[src/rtl/mem_bus_arbiter_if.sv]
`default_nettype none
// ============================================================================
// Module   : mem_bus_arbiter_if
// Brief    : Cache-side and memory-side signal bundle of the memory arbiter.
// Revision : 1.0 - initial release
// ============================================================================
interface mem_bus_arbiter_if #(
    parameter int ADDR_W    = 32,
    parameter int DATA_W    = 32,
    parameter int BURST_LEN = 4
);
    localparam int BEAT_W = $clog2(BURST_LEN);

    logic              ic_req;
    logic [ADDR_W-1:0] ic_addr;
    logic [DATA_W-1:0] ic_rdata;
    logic              ic_rvalid;
    logic              ic_done;
    logic              ic_err;

    logic              dc_req;
    logic              dc_we;
    logic [ADDR_W-1:0] dc_addr;
    logic [DATA_W-1:0] dc_wdata;
    logic [DATA_W-1:0] dc_rdata;
    logic              dc_rvalid;
    logic              dc_done;
    logic              dc_err;

    logic [BEAT_W-1:0] beat;
    logic [ADDR_W-1:0] mem_addr;
    logic [DATA_W-1:0] mem_wdata;
    logic [DATA_W-1:0] mem_rdata;
    logic              mem_rw;
    logic              mem_en;
    logic              mem_oe;
    logic              mem_ready;

    // master: the arbiter; slave: the caches and memory it connects
    modport master (
        input  ic_req, ic_addr, dc_req, dc_we, dc_addr, dc_wdata, mem_rdata, mem_ready,
        output ic_rdata, ic_rvalid, ic_done, ic_err,
        output dc_rdata, dc_rvalid, dc_done, dc_err,
        output beat, mem_addr, mem_wdata, mem_rw, mem_en, mem_oe
    );

    modport slave (
        output ic_req, ic_addr, dc_req, dc_we, dc_addr, dc_wdata, mem_rdata, mem_ready,
        input  ic_rdata, ic_rvalid, ic_done, ic_err,
        input  dc_rdata, dc_rvalid, dc_done, dc_err,
        input  beat, mem_addr, mem_wdata, mem_rw, mem_en, mem_oe
    );
endinterface
`default_nettype wire

[src/rtl/mem_bus_arbiter.sv]
`default_nettype none
// ============================================================================
// Module   : mem_bus_arbiter
// Brief    : I/D cache arbiter for one burst memory port, with beat timeout.
// Revision : 1.0 - initial release
// ============================================================================
module mem_bus_arbiter #(
    parameter int ADDR_W       = 32,
    parameter int DATA_W       = 32,
    parameter int BURST_LEN    = 4,
    parameter int TIMEOUT      = 255,
    parameter int MAX_D_STREAK = 2
) (
    input  wire logic         clk,
    input  wire logic         rst,
    mem_bus_arbiter_if.master bus
);
    localparam int BEAT_W   = $clog2(BURST_LEN);
    localparam int OFS_W    = BEAT_W + 2;
    localparam int WAIT_W   = $clog2(TIMEOUT + 1);
    localparam int STREAK_W = $clog2(MAX_D_STREAK + 1);

    localparam logic [ADDR_W-1:0]   c_LINE_MASK  = ~ADDR_W'((1 << OFS_W) - 1);
    localparam logic [BEAT_W-1:0]   c_LAST_BEAT  = BEAT_W'(BURST_LEN - 1);
    localparam logic [WAIT_W-1:0]   c_WAIT_LAST  = WAIT_W'(TIMEOUT - 1);
    localparam logic [STREAK_W-1:0] c_STREAK_MAX = STREAK_W'(MAX_D_STREAK);

    typedef enum logic [1:0] {
        IDLE  = 2'd0,
        BURST = 2'd1,
        DONE  = 2'd2
    } state_t;

    state_t              r_state;
    logic [ADDR_W-1:0]   r_base;
    logic                r_sel_d;
    logic                r_write;
    logic [BEAT_W-1:0]   r_beat;
    logic [WAIT_W-1:0]   r_wait;
    logic [STREAK_W-1:0] r_streak;

    logic [ADDR_W-1:0]   r_mem_addr;
    logic                r_mem_en;
    logic                r_mem_oe;
    logic                r_mem_rw;
    logic [DATA_W-1:0]   r_ic_rdata;
    logic                r_ic_rvalid;
    logic                r_ic_done;
    logic                r_ic_err;
    logic [DATA_W-1:0]   r_dc_rdata;
    logic                r_dc_rvalid;
    logic                r_dc_done;
    logic                r_dc_err;

    logic                w_any_req;
    logic                w_grant_d;
    logic                w_grant_wr;
    logic [ADDR_W-1:0]   w_grant_base;
    logic                w_last_beat;
    logic [BEAT_W-1:0]   w_beat_nxt;

    // I is only forced in once D has won MAX_D_STREAK times in a row over it
    assign w_any_req    = bus.ic_req | bus.dc_req;
    assign w_grant_d    = bus.dc_req & ~(bus.ic_req & (r_streak == c_STREAK_MAX));
    assign w_grant_wr   = w_grant_d & bus.dc_we;
    assign w_grant_base = (w_grant_d ? bus.dc_addr : bus.ic_addr) & c_LINE_MASK;
    assign w_last_beat  = (r_beat == c_LAST_BEAT);
    assign w_beat_nxt   = r_beat + BEAT_W'(1);

    always_ff @(posedge clk) begin
        if (rst) begin
            r_state     <= IDLE;
            r_base      <= '0;
            r_sel_d     <= 1'b0;
            r_write     <= 1'b0;
            r_beat      <= '0;
            r_wait      <= '0;
            r_streak    <= '0;
            r_mem_addr  <= '0;
            r_mem_en    <= 1'b0;
            r_mem_oe    <= 1'b0;
            r_mem_rw    <= 1'b1;
            r_ic_rdata  <= '0;
            r_ic_rvalid <= 1'b0;
            r_ic_done   <= 1'b0;
            r_ic_err    <= 1'b0;
            r_dc_rdata  <= '0;
            r_dc_rvalid <= 1'b0;
            r_dc_done   <= 1'b0;
            r_dc_err    <= 1'b0;
        end else begin
            r_ic_rvalid <= 1'b0;
            r_ic_done   <= 1'b0;
            r_ic_err    <= 1'b0;
            r_dc_rvalid <= 1'b0;
            r_dc_done   <= 1'b0;
            r_dc_err    <= 1'b0;

            case (r_state)
                IDLE: begin
                    if (w_any_req) begin
                        r_state    <= BURST;
                        r_sel_d    <= w_grant_d;
                        r_write    <= w_grant_wr;
                        r_base     <= w_grant_base;
                        r_mem_addr <= w_grant_base;
                        r_beat     <= '0;
                        r_wait     <= '0;
                        r_mem_en   <= 1'b1;
                        r_mem_oe   <= w_grant_wr;
                        r_mem_rw   <= ~w_grant_wr;
                        if (w_grant_d && bus.ic_req) begin
                            if (r_streak != c_STREAK_MAX) begin
                                r_streak <= r_streak + STREAK_W'(1);
                            end
                        end else begin
                            r_streak <= '0;
                        end
                    end
                end

                BURST: begin
                    if (bus.mem_ready) begin
                        r_wait <= '0;
                        if (!r_write) begin
                            if (r_sel_d) begin
                                r_dc_rdata  <= bus.mem_rdata;
                                r_dc_rvalid <= 1'b1;
                            end else begin
                                r_ic_rdata  <= bus.mem_rdata;
                                r_ic_rvalid <= 1'b1;
                            end
                        end
                        if (w_last_beat) begin
                            r_state   <= DONE;
                            r_mem_en  <= 1'b0;
                            r_mem_oe  <= 1'b0;
                            r_dc_done <= r_sel_d;
                            r_ic_done <= ~r_sel_d;
                        end else begin
                            r_beat     <= w_beat_nxt;
                            // base is line aligned, so OR-ing the offset keeps the beat in the line
                            r_mem_addr <= r_base | ADDR_W'({w_beat_nxt, 2'b00});
                        end
                    end else if (r_wait == c_WAIT_LAST) begin
                        r_state   <= DONE;
                        r_mem_en  <= 1'b0;
                        r_mem_oe  <= 1'b0;
                        r_dc_done <= r_sel_d;
                        r_dc_err  <= r_sel_d;
                        r_ic_done <= ~r_sel_d;
                        r_ic_err  <= ~r_sel_d;
                    end else begin
                        r_wait <= r_wait + WAIT_W'(1);
                    end
                end

                DONE: begin
                    r_state  <= IDLE;
                    r_mem_rw <= 1'b1;
                end

                default: begin
                    r_state <= IDLE;
                end
            endcase
        end
    end

    assign bus.beat      = r_beat;
    assign bus.mem_addr  = r_mem_addr;
    assign bus.mem_en    = r_mem_en;
    assign bus.mem_oe    = r_mem_oe;
    assign bus.mem_rw    = r_mem_rw;
    assign bus.mem_wdata = ((r_state == BURST) && r_write) ? bus.dc_wdata : '0;
    assign bus.ic_rdata  = r_ic_rdata;
    assign bus.ic_rvalid = r_ic_rvalid;
    assign bus.ic_done   = r_ic_done;
    assign bus.ic_err    = r_ic_err;
    assign bus.dc_rdata  = r_dc_rdata;
    assign bus.dc_rvalid = r_dc_rvalid;
    assign bus.dc_done   = r_dc_done;
    assign bus.dc_err    = r_dc_err;
endmodule
`default_nettype wire

[src/flat_wrapper.sv]
// flat-port wrapper written by rule: the top's interface ports become plain ports
module mem_bus_arbiter_flat 
#(
    parameter int ADDR_W       = 32,
    parameter int DATA_W       = 32,
    parameter int BURST_LEN    = 4,
    parameter int TIMEOUT      = 255,
    parameter int MAX_D_STREAK = 2
)
  (clk, rst, bus_ic_req, bus_ic_addr, bus_dc_req, bus_dc_we, bus_dc_addr, bus_dc_wdata, bus_mem_rdata, bus_mem_ready, bus_ic_rdata, bus_ic_rvalid, bus_ic_done, bus_ic_err, bus_dc_rdata, bus_dc_rvalid, bus_dc_done, bus_dc_err, bus_beat, bus_mem_addr, bus_mem_wdata, bus_mem_rw, bus_mem_en, bus_mem_oe);
  mem_bus_arbiter_if #(.ADDR_W(ADDR_W), .DATA_W(DATA_W), .BURST_LEN(BURST_LEN)) bus_i ();
  input  wire logic clk;
  input  wire logic rst;
  input wire logic [$bits(bus_i.ic_req)-1:0] bus_ic_req;
  input wire logic [$bits(bus_i.ic_addr)-1:0] bus_ic_addr;
  input wire logic [$bits(bus_i.dc_req)-1:0] bus_dc_req;
  input wire logic [$bits(bus_i.dc_we)-1:0] bus_dc_we;
  input wire logic [$bits(bus_i.dc_addr)-1:0] bus_dc_addr;
  input wire logic [$bits(bus_i.dc_wdata)-1:0] bus_dc_wdata;
  input wire logic [$bits(bus_i.mem_rdata)-1:0] bus_mem_rdata;
  input wire logic [$bits(bus_i.mem_ready)-1:0] bus_mem_ready;
  output wire logic [$bits(bus_i.ic_rdata)-1:0] bus_ic_rdata;
  output wire logic [$bits(bus_i.ic_rvalid)-1:0] bus_ic_rvalid;
  output wire logic [$bits(bus_i.ic_done)-1:0] bus_ic_done;
  output wire logic [$bits(bus_i.ic_err)-1:0] bus_ic_err;
  output wire logic [$bits(bus_i.dc_rdata)-1:0] bus_dc_rdata;
  output wire logic [$bits(bus_i.dc_rvalid)-1:0] bus_dc_rvalid;
  output wire logic [$bits(bus_i.dc_done)-1:0] bus_dc_done;
  output wire logic [$bits(bus_i.dc_err)-1:0] bus_dc_err;
  output wire logic [$bits(bus_i.beat)-1:0] bus_beat;
  output wire logic [$bits(bus_i.mem_addr)-1:0] bus_mem_addr;
  output wire logic [$bits(bus_i.mem_wdata)-1:0] bus_mem_wdata;
  output wire logic [$bits(bus_i.mem_rw)-1:0] bus_mem_rw;
  output wire logic [$bits(bus_i.mem_en)-1:0] bus_mem_en;
  output wire logic [$bits(bus_i.mem_oe)-1:0] bus_mem_oe;
  assign bus_i.ic_req = bus_ic_req;
  assign bus_i.ic_addr = bus_ic_addr;
  assign bus_i.dc_req = bus_dc_req;
  assign bus_i.dc_we = bus_dc_we;
  assign bus_i.dc_addr = bus_dc_addr;
  assign bus_i.dc_wdata = bus_dc_wdata;
  assign bus_i.mem_rdata = bus_mem_rdata;
  assign bus_i.mem_ready = bus_mem_ready;
  assign bus_ic_rdata = bus_i.ic_rdata;
  assign bus_ic_rvalid = bus_i.ic_rvalid;
  assign bus_ic_done = bus_i.ic_done;
  assign bus_ic_err = bus_i.ic_err;
  assign bus_dc_rdata = bus_i.dc_rdata;
  assign bus_dc_rvalid = bus_i.dc_rvalid;
  assign bus_dc_done = bus_i.dc_done;
  assign bus_dc_err = bus_i.dc_err;
  assign bus_beat = bus_i.beat;
  assign bus_mem_addr = bus_i.mem_addr;
  assign bus_mem_wdata = bus_i.mem_wdata;
  assign bus_mem_rw = bus_i.mem_rw;
  assign bus_mem_en = bus_i.mem_en;
  assign bus_mem_oe = bus_i.mem_oe;
  mem_bus_arbiter #(.ADDR_W(ADDR_W), .DATA_W(DATA_W), .BURST_LEN(BURST_LEN), .TIMEOUT(TIMEOUT), .MAX_D_STREAK(MAX_D_STREAK)) u_core (.clk(clk), .rst(rst), .bus(bus_i));
endmodule
[config.mk]
export PLATFORM = asap7
export DESIGN_NAME = mem_bus_arbiter_flat
export DESIGN_NICKNAME = d
export VERILOG_FILES = /design/src/rtl/mem_bus_arbiter_if.sv /design/src/rtl/mem_bus_arbiter.sv /design/src/flat_wrapper.sv
export SDC_FILE = /design/constraint.sdc
export NUM_CORES = 1
export LEC_CHECK = 0
export BUFFER_PORTS_ARGS = -buffer_cell BUFx4_ASAP7_75t_R
export CAP_MARGIN = 40
export CORE_MARGIN = 1
export CORE_UTILIZATION = 40
export CORNER = TC
export CTS_BUF_LIST = BUFx4_ASAP7_75t_R BUFx8_ASAP7_75t_R
export DETAILED_ROUTE_END_ITERATION = 16
export GPL_TIMING_DRIVEN = 1
export PLACE_DENSITY = 0.65
export SETUP_SLACK_MARGIN = 50.0
export SLEW_MARGIN = 40
export SYNTH_ARGS = -nofsm -noshare
export SYNTH_HDL_FRONTEND = slang
export SYNTH_SLANG_ARGS = --single-unit
[constraint.sdc]
# times in ps, capacitances in fF
create_clock -name clk -period 460 [get_ports clk]
set_input_delay 92 -clock clk [delete_from_list [all_inputs] [get_ports clk]]
set_output_delay 92 -clock clk [all_outputs]
set_load 1 [all_outputs]
==> results of run 1 <==
-- registers in the layout, indices dropped and copies added (netlist names), 2 cells and up --
register and cells:
u_core.bus.ic_rdata 32, u_core.bus.mem_addr 29, u_core.r_wait 8, u_core.bus.dc_rdata 32, u_core.r_base 28, u_core.r_streak 2, u_core.r_state 2
-- final timing paths --
path,startpoint,endpoint,slack [ps]
max,u_core.r_state[0],bus_mem_wdata[9],78
max reg2reg,u_core.r_state[1],u_core.bus.ic_rdata[6],88
min reg2reg,u_core.r_sel_d,u_core.bus.ic_done,57
min,bus_mem_ready,u_core.bus.ic_err,49
-- power breakdown --
| group | switching, mW | total (mW) | internal, mW |
|---|---|---|---|
| clock | 0.175 | 0.319 | 0.144 |
| combinational | 0.0975 | 0.215 | 0.118 |
| sequential | 0.0172 | 0.436 | 0.419 |
| total | 0.289 | 0.970 | 0.681 |
-- worst reg2reg max path, stage delays in order, from the launching register on --
cell and delay, ps:
DFFHQNx1 66, BUFx3 57, INVx1 37, OR5x1 54, BUFx6f 33, NAND2x1 80
OA211x2 32
-- per-layer routing --
metal / track usage (%) / vias up / routed length [µm]
M2: 21.9 / 4234 / 988
M5: 3.94 / 0 / 165
M4: 3.55 / 190 / 245
M3: 16.4 / 561 / 1120
M7: 0 / - / 0
M6: 0 / 0 / 0
M1: - / 3237 / -
-- placed cells by master (no fill, tap or decap), types with 18 or more instances in the layout --
cell type	netlist	routed
OA211x2	98	98
NOR2x1	37	37
AND3x1	38	38
AND5x1	30	30
BUFx4	0	263
AO21x1	35	35
NAND2x1	74	74
AO221x1	18	18
INVx1	148	147
DFFHQNx1	145	145
OA21x2	63	63
-- timing repair --
item	4_1_cts	5_1_grt
resized for setup	1	0
endpoints found under the hold margin	0	0
endpoints found under the setup margin	3	0
-- cell type report --
cell class / count / area, µm²
clock inverter: 15 / 3.16
tie: 2 / 0.0875
inverter: 148 / 6.49
timing repair buffer: 280 / 28.7
multi-input combinational: 445 / 46.6
sequential: 145 / 42.3
fill: 1355 / 115
clock buffer: 17 / 2.90
tap: 116 / 3.38
-- kinds of logic (layout without fill, tap and decap cells) --
family,count (synthesis),in the layout
xor+xnor,1,1
buf+inv,226,460
compound gates,236,236
other cells,1,2
simple gates,208,208
flops,145,145
-- metrics by stage --
stage / total power, mW / hold WS (ps)
final: 0.970 / 48.8
after global routing: 0.998 / 43.4
after CTS: 0.976 / 45.7
after detailed placement: 0.665 / 62.1
after global placement: 0.663 / 62.3
after floorplan: 0.589 / 58.9
==> impl_metrics.toml, run 1 <==
[timing]
tightest_slew_ps = 184
rsz0062_at_grt = "false"
max_freq_mhz = 2620
slew_violations = 0
setup_viol = 0
final.setup.tns_ps = 0
min_period_ps = 382
slew_headroom_pct = 42.6
skew_ps = 4.95
finalWorstSetupSlack_ps = 78.5
hold_viol_final = 0
fin_crit_sh_pct = 82.9

[layout]
nNetsFinal = 1173
drive_gt1_share_pct = 47.7
syn2layout_area_growth_pct = 31.7
stdcell_area_um2 = 134
num_antenna_cells = 0
instances_no_fill = 1168
utilization_pct = 53.7

[yosys]
synthAdderAreaFrac_pct = 0
postSynthCellCount = 817
yosys.area.top_type_share_pct = 41.7
synth_common_cells = "148 x INVx1, 145 x DFFHQNx1, 98 x OA211x2, 74 x NAND2x1, 67 x BUFx2"
synth-seq-cells = 145
synth_seq_area_share_pct = 41.7
synth_cell_type_count = 32
yosys_warnings = 1
synthMostInstantiatedCell = "INVx1"
synth_top_cells_by_area = "DFFHQNx1 42%, OA211x2 11%, INVx1 6.4%"
async_flop_share_pct = 0
synth_comb_area_leader = "compound AO/OA/AOI/OAI gates"
synth_top_cell_by_area = "DFFHQNx1"
syn_area_um2 = 101
synth_flop_cell = "DFFHQNx1"
synth-compound-area-share_pct = 26.4
synthSimpleGateAreaFrac_pct = 19.3
synthXorXnorAreaFrac_pct = 0.158
synth.avg_cell_area_um2 = 0.124

[detailed_routing]
viasPerCell = 7.04
postRouteAntennaNets = 0
post_drt_wl_per_cell_um = 2.16
drtIter0Drc = 269
drt_wl_total_um = 2520
num_vias = 8222
dr.pass1.iters = 4
drc_errors = 0

[critical_path]
r2r_cells = 6
cp_slowest_cell = "DFFHQNx1"
required_ps = 368
crit_path_start_kind = "flip-flop"
cp_top_family = "simple AND/OR/NAND/NOR gates"
crit_path_max_incr_delay_ps = 68
path_class = "reg2out"
cp.arrival_ps = 290
path_cells = "INVx1 > AND2x4 > AND3x1 > BUFx4"
crit_fanout = 37
worstSetupPathDepth = 4
path_buf_inv = 2
end_kind = "output port"

[clocking]
root_buffer = "BUFx4"
clkTransAtPathRegs_ps = 18
cts_tree = "built"
clockBufferDepth = 2
ctsHtreeMaxLevel = 4
hold_buffers = 0
cts_buffers = 17
postCtsSetupRepairBufs = 0
cts_sinks = 145
clkLatencyLatePin_ps = 80

[worst_hold_path]
worstHoldPathType = "in2reg"
hold_depth = 3

[power_and_ir_drop]
vdd_drop_max_uv = 3020
cellLeakagePower_nw = 133
power.density_nw_per_um2 = 7260

[placed_design]
placedCellCount = 1136
numPortBuffers = 262
gp_congestion = 0.551
dpl_cell_area_um2 = 127
hpwl_um = 1740
dp_slack_ps = 124

[global_routing]
grt_pass1_wl_um = 3840
overflow = 0
grt_usage_pct = 9.24
grt_max_degree = 91
grt_pass1_vias = 7325

[outcome]
outcome = "complete, no violations"

[floorplan]
start_util_pct = 40.8
io_pins = 273
dieArea_um2 = 321
coreArea_um2 = 249
rows = 58
fp.dieW_um = 17.9
die_h_um = 17.9

[run]
drv_cap = 0
(Power assumes the default switching activity.)
==> run 2: changes to the inputs <==
==> constraint.sdc (replaced) <==
# times in ps, capacitances in fF
create_clock -name clk -period 383 [get_ports clk]
set_input_delay 76.6 -clock clk [delete_from_list [all_inputs] [get_ports clk]]
set_output_delay 76.6 -clock clk [all_outputs]
set_load 1 [all_outputs]
==> run 2 against run 1 <==
  * Clock skew up 1.2 ps
  * Via count grew 1.6%
  * Routed wire length up 0.20%
  * Non-clock buffer count is 2 higher
  * Largest cell class unchanged
  * Largest power group unchanged
==> impl_metrics.toml, run 2 (synthesis gave the netlist of run 1 again) <==
[global_routing]
grt_pass1_wl_um = 3860
grt_pass1_vias = 7533
grt_max_degree = 66
grt_usage_pct = 9.24
overflow = 0

[floorplan]
dieArea_um2 = 321
rows = 58
coreArea_um2 = 249
fp.dieW_um = 17.9
io_pins = 273
die_h_um = 17.9
start_util_pct = 40.8

[critical_path]
path_class = "reg2out"
crit_path_start_kind = "flip-flop"
path_cells = "INVx2 > AND2x6 > AND3x1 > BUFx4"
cp.arrival_ps = 248
required_ps = 306
cp_top_family = "simple AND/OR/NAND/NOR gates"
r2r_cells = 6
cp_slowest_cell = "DFFHQNx1"
r2r_start = "u_core.r_state[1]"
r2r_end = "u_core.bus.ic_rdata[11]"
crit_start = "u_core.r_state[0]"
end_kind = "output port"
crit_path_max_incr_delay_ps = 59
reg2reg_slack_ps = 64
crit_fanout = 14
path_buf_inv = 2

[timing]
slew_violations = 0
hold_viol_final = 0
tightest_slew_ps = 163
max_freq_mhz = 3080
rsz0062_at_grt = "false"
skew_ps = 6.11
slew_headroom_pct = 49.2
fin_crit_sh_pct = 84.9
min_period_ps = 325
setup_viol = 0
final.setup.tns_ps = 0

[clocking]
cts_sinks = 145
cts_tree = "built"
cts_buffers = 17
clockBufferDepth = 2
ctsHtreeMaxLevel = 4
root_buffer = "BUFx4"
clkLatencyLatePin_ps = 80
clkTransAtPathRegs_ps = 19
hold_buffers = 0

[worst_hold_path]
hold_depth = 3
min-delay-start = "bus_mem_ready"
worstHoldPathType = "in2reg"
worstHoldEndpoint = "u_core.bus.dc_err"

[detailed_routing]
postRouteAntennaNets = 0
viasPerCell = 7.13
drtIter0Drc = 260
num_vias = 8355
drt_wl_total_um = 2530
dr.pass1.iters = 4
post_drt_wl_per_cell_um = 2.16
drc_errors = 0

[layout]
drive_gt1_share_pct = 48.2
syn2layout_area_growth_pct = 32.2
layout_common_cells = "263 x BUFx4, 145 x INVx1, 144 x DFFHQNx1, 98 x OA211x2, 74 x NAND2x1"
stdcell_area_um2 = 134
nNetsFinal = 1177
final_common_cell = "BUFx4"
num_antenna_cells = 0

[outcome]
outcome = "complete, no violations"

[placed_design]
hpwl_um = 1730
gp_congestion = 0.542
dpl_cell_area_um2 = 127
numPortBuffers = 262

[power_and_ir_drop]
vdd_drop_max_uv = 3150
power.density_nw_per_um2 = 8720
cellLeakagePower_nw = 135

[run]
drv_cap = 0
==> run 2: changes by cell type in the layout (fill, tap and decap cells not counted), moves of 2 or more <==
cell	before	now
INVx1	147	145
BUFx10	0	2
BUFx3	12	14
AND2x6	0	2
INVx5	4	2
BUFx6f	6	3
==> run 2: stage by stage <==
step	std cells	hold WS [ps]	utilization, %	worst slack (ps)	power, mW
after floorplan	818	58.9	-	100	0.707
after global placement	1134	62.3	51.1	67.5	0.797
after detailed placement	1134	62.2	51.1	66.6	0.797
after CTS	1169	29.8	53.7	53.3	1.17
after global routing	1172	27.8	53.9	49.8	1.20
final	1172	32.1	53.9	57.9	1.17
==> run 2: area by class of cell <==
type | count | area [µm²]
clock inverter | 15 | 3.00
multi-input combinational | 447 | 46.9
inverter | 148 | 6.52
clock buffer | 17 | 2.90
tie | 2 | 0.0875
timing repair buffer | 282 | 28.9
sequential | 145 | 42.3
fill | 1337 | 115
tap | 116 | 3.38
==> run 2: worst max path at each step <==
stage / endpoint / depth (start not counted)
2_1_floorplan: bus_mem_wdata[23] / 5
3_3_place_gp: u_core.bus.mem_addr[27] / 4
3_5_place_dp: u_core.bus.mem_addr[27] / 4
4_1_cts: bus_mem_wdata[9] / 4
5_1_grt: bus_mem_wdata[7] / 4
6_report: bus_mem_wdata[23] / 4
==> run 2: where the power goes <==
group / internal, mW / switching (mW) / leakage, nW
Clock: 0.173 / 0.209 / 6.16
Sequential: 0.503 / 0.0207 / 32.4
Combinational: 0.144 / 0.119 / 96.1
==> run 2: repair_timing <==
item / in CTS / in global routing
setup buffers: 2 / 1
pin swaps: 1 / 0
setup endpoints to repair: 32 / 32
resized for setup: 8 / 3
cloned: 1 / 2
==> run 2: worst reg2reg max path, stage delays in order, from the launching register on <==
cell,delay [ps]
DFFHQNx2,70
BUFx3,32
INVx1,20
OR5x1,53
BUFx6f,39
NAND2x1,60
OA211x2,30
==> run 2: per-layer routing <==
layer / up-vias / wire, µm / track usage, %
M7: - / 0 / 0
M6: 0 / 0 / 0
M5: 4 / 158 / 3.81
M4: 200 / 244 / 3.47
M3: 552 / 1140 / 16.7
M2: 4352 / 988 / 21.6
M1: 3247 / - / -
==> run 3: changes to the inputs <==
--- a/config.mk
+++ b/config.mk
@@ -13,7 +13,7 @@
 export CTS_BUF_LIST = BUFx4_ASAP7_75t_R BUFx8_ASAP7_75t_R
 export DETAILED_ROUTE_END_ITERATION = 16
 export GPL_TIMING_DRIVEN = 1
-export PLACE_DENSITY = 0.65
+export PLACE_DENSITY = 0.67
 export SETUP_SLACK_MARGIN = 50.0
 export SLEW_MARGIN = 40
 export SYNTH_ARGS = -nofsm -noshare
==> constraint.sdc (replaced) <==
# times in ps, capacitances in fF
create_clock -name clk -period 290 [get_ports clk]
set_input_delay 58 -clock clk [delete_from_list [all_inputs] [get_ports clk]]
set_output_delay 58 -clock clk [all_outputs]
set_load 1 [all_outputs]
==> run 3 against run 2 <==
  * The flow now finishes with violations (negative setup slack)
  * Sequential share of layout area is 2.7 points lower
  * Sequential cell count stayed put
  * Register-to-register slack worse by 83 ps
  * Global-route usage is 0.52 points higher
  * Count of clock-buffer cells in the layout stayed put
  * Combinational power is 57% higher
  * Worst hold slack worse by 21 ps
  * Critical path depth is 5 higher
  * Worst setup slack worse by 77 ps
  * Non-clock buffer count is 55 higher
==> impl_metrics.toml, run 3 (synthesis gave the netlist of run 1 again) <==
[outcome]
outcome = "finished with violations"
violations = "negative setup slack"

[detailed_routing]
dr.pass1.iters = 3
drt-m2-wl_um = 1100
drtIter0Drc = 185
viasPerCell = 7.11
drc_errors = 0
drt_wl_total_um = 2790
wl_m3_um = 1300
num_vias = 8754
dr_wl_m4_um = 234
postRouteAntennaNets = 0
post_drt_wl_per_cell_um = 2.27

[critical_path]
path_class = "reg2reg"
crit_end = "u_core.bus.mem_addr[20]"
cp.arrival_ps = 382
crit_fanout = 8
end_kind = "flip-flop"
crit_path_start_kind = "flip-flop"
r2r_cells = 9
r2r_end = "u_core.bus.mem_addr[20]"
crit_start = "u_core.r_state[0]"
required_ps = 363
reg2reg_slack_ps = -19
r2r_start = "u_core.r_state[0]"

[power_and_ir_drop]
seqPwrFrac_pct = 41.8
cellLeakagePower_nw = 158
p_sw_share_pct = 31.0
power.switching_mw = 0.511
total_power_mw = 1.65
power.density_nw_per_um2 = 11300
vdd_drop_max_uv = 6110
p_clk_share_pct = 33.0
comb_power_share_pct = 25.1
internal_power_mw = 1.14

[layout]
num_antenna_cells = 0
drive_gt1_share_pct = 52.6
nNetsFinal = 1236
layout_common_cells = "220 x BUFx4, 144 x DFFHQNx1, 142 x INVx1, 99 x OA211x2, 73 x NAND2x1"
final_common_cell = "BUFx4"
syn2layout_area_growth_pct = 44.7
utilization_pct = 59.0

[worst_hold_path]
worstHoldPathType = "in2reg"

[clocking]
hold_buffers = 0
clockBufferDepth = 2
clkTransAtPathRegs_ps = 25
ctsHtreeMaxLevel = 4
cts_buffers = 17
cts_sinks = 145
clkLatencyLatePin_ps = 80
root_buffer = "BUFx4"
cts_tree = "built"

[timing]
holdWs_ps = 10.7
tightest_slew_ps = 99.3
max_freq_mhz = 3240
slew_headroom_pct = 69.0
hold_viol_final = 0
final.setup.tns_ps = -827
finalWorstSetupSlack_ps = -18.6
fin_crit_sh_pct = 106
skew_ps = 4.95
min_period_ps = 309
slew_violations = 0
rsz0062_at_grt = "true"
setup_viol = 68

[floorplan]
io_pins = 273
dieArea_um2 = 321
rows = 58
die_h_um = 17.9
fp.dieW_um = 17.9
coreArea_um2 = 249
start_util_pct = 40.8

[placed_design]
hpwl_um = 1780
numPortBuffers = 262
gp_congestion = 0.529
dp_slack_ps = 10.1

[global_routing]
grt_max_degree = 66
grt_usage_pct = 9.76
overflow = 0
grt_pass1_wl_um = 4040
grt_pass1_vias = 7818

[run]
drv_cap = 0
-- run 3: cell types whose count changed in the layout (fill, tap and decap cells not counted), moves of 4 or more --
cell and delta:
BUFx6f +29, BUFx4 -43, BUFx16f +4, AND5x2 +10, AND5x1 -10, BUFx3 +17
AND2x4 +4, BUFx4f +41, BUFx12f +7
-- run 3: cell type report --
cell class / instances / area [µm²]
clock buffers: 17 / 2.90
clock inverters: 15 / 3.67
fillers: 1275 / 102
inverters: 148 / 6.60
multi-input cells: 451 / 49.4
flip-flops and latches: 145 / 42.3
well taps: 116 / 3.38
tie cells: 2 / 0.0875
repair buffers: 337 / 38.3
-- run 3: worst min path at each step --
stage	startpoint	cells past startpoint	to	slack, ps
4_1_cts	bus_mem_ready	3	u_core.bus.dc_err	11
2_1_floorplan	u_core.r_sel_d	1	u_core.bus.ic_done	59
6_report	bus_mem_rdata[18]	2	u_core.bus.ic_rdata[18]	11
3_3_place_gp	u_core.r_sel_d	1	u_core.bus.ic_done	62
3_5_place_dp	u_core.r_sel_d	1	u_core.bus.ic_done	63
5_1_grt	bus_mem_rdata[18]	2	u_core.bus.dc_rdata[18]	5
-- run 3: layer usage --
| layer | part of all wire, % | vias to the layer above | GRT usage [%] |
|---|---|---|---|
| M1 | - | 3371 | - |
| M6 | 0.072 | 0 | 0 |
| M2 | 39 | 4610 | 22.4 |
| M4 | 8.4 | 185 | 2.81 |
| M3 | 46 | 586 | 18.7 |
| M7 | 0 | - | 0 |
| M5 | 5.7 | 2 | 4.05 |
-- run 3: stage by stage --
| step | cells | area [µm²] |
|---|---|---|
| 3_5_place_dp | 1146 | 131 |
| 6_report | 1231 | 147 |
| 5_1_grt | 1231 | 147 |
| 3_3_place_gp | 1146 | 131 |
| 2_1_floorplan | 818 | 104 |
| 4_1_cts | 1209 | 142 |
-- run 3: power groups by stage --
stage	clock network (mW)	logic (mW)	registers, mW
2_1_floorplan	0	0.230	0.711
3_3_place_gp	0	0.349	0.714
3_5_place_dp	0	0.351	0.714
4_1_cts	0.548	0.388	0.692
5_1_grt	0.567	0.432	0.692
6_report	0.545	0.414	0.690
-- run 3: critical path, stage by stage, from the launching register on --
cell and delay [ps]:
DFFHQNx1 63, INVx3 25, BUFx3 24, BUFx6f 15, BUFx6f 15, AND4x2 48, BUFx12f 25, NOR2x2 20
BUFx6f 27, AO221x2 34
-- run 3: repair_timing --
action	in CTS	in global routing
setup endpoints to repair	155	274
gates cloned	11	10
endpoints found under the hold margin	0	0
gates resized for setup	75	45
pin swaps	35	22
setup buffers	20	12
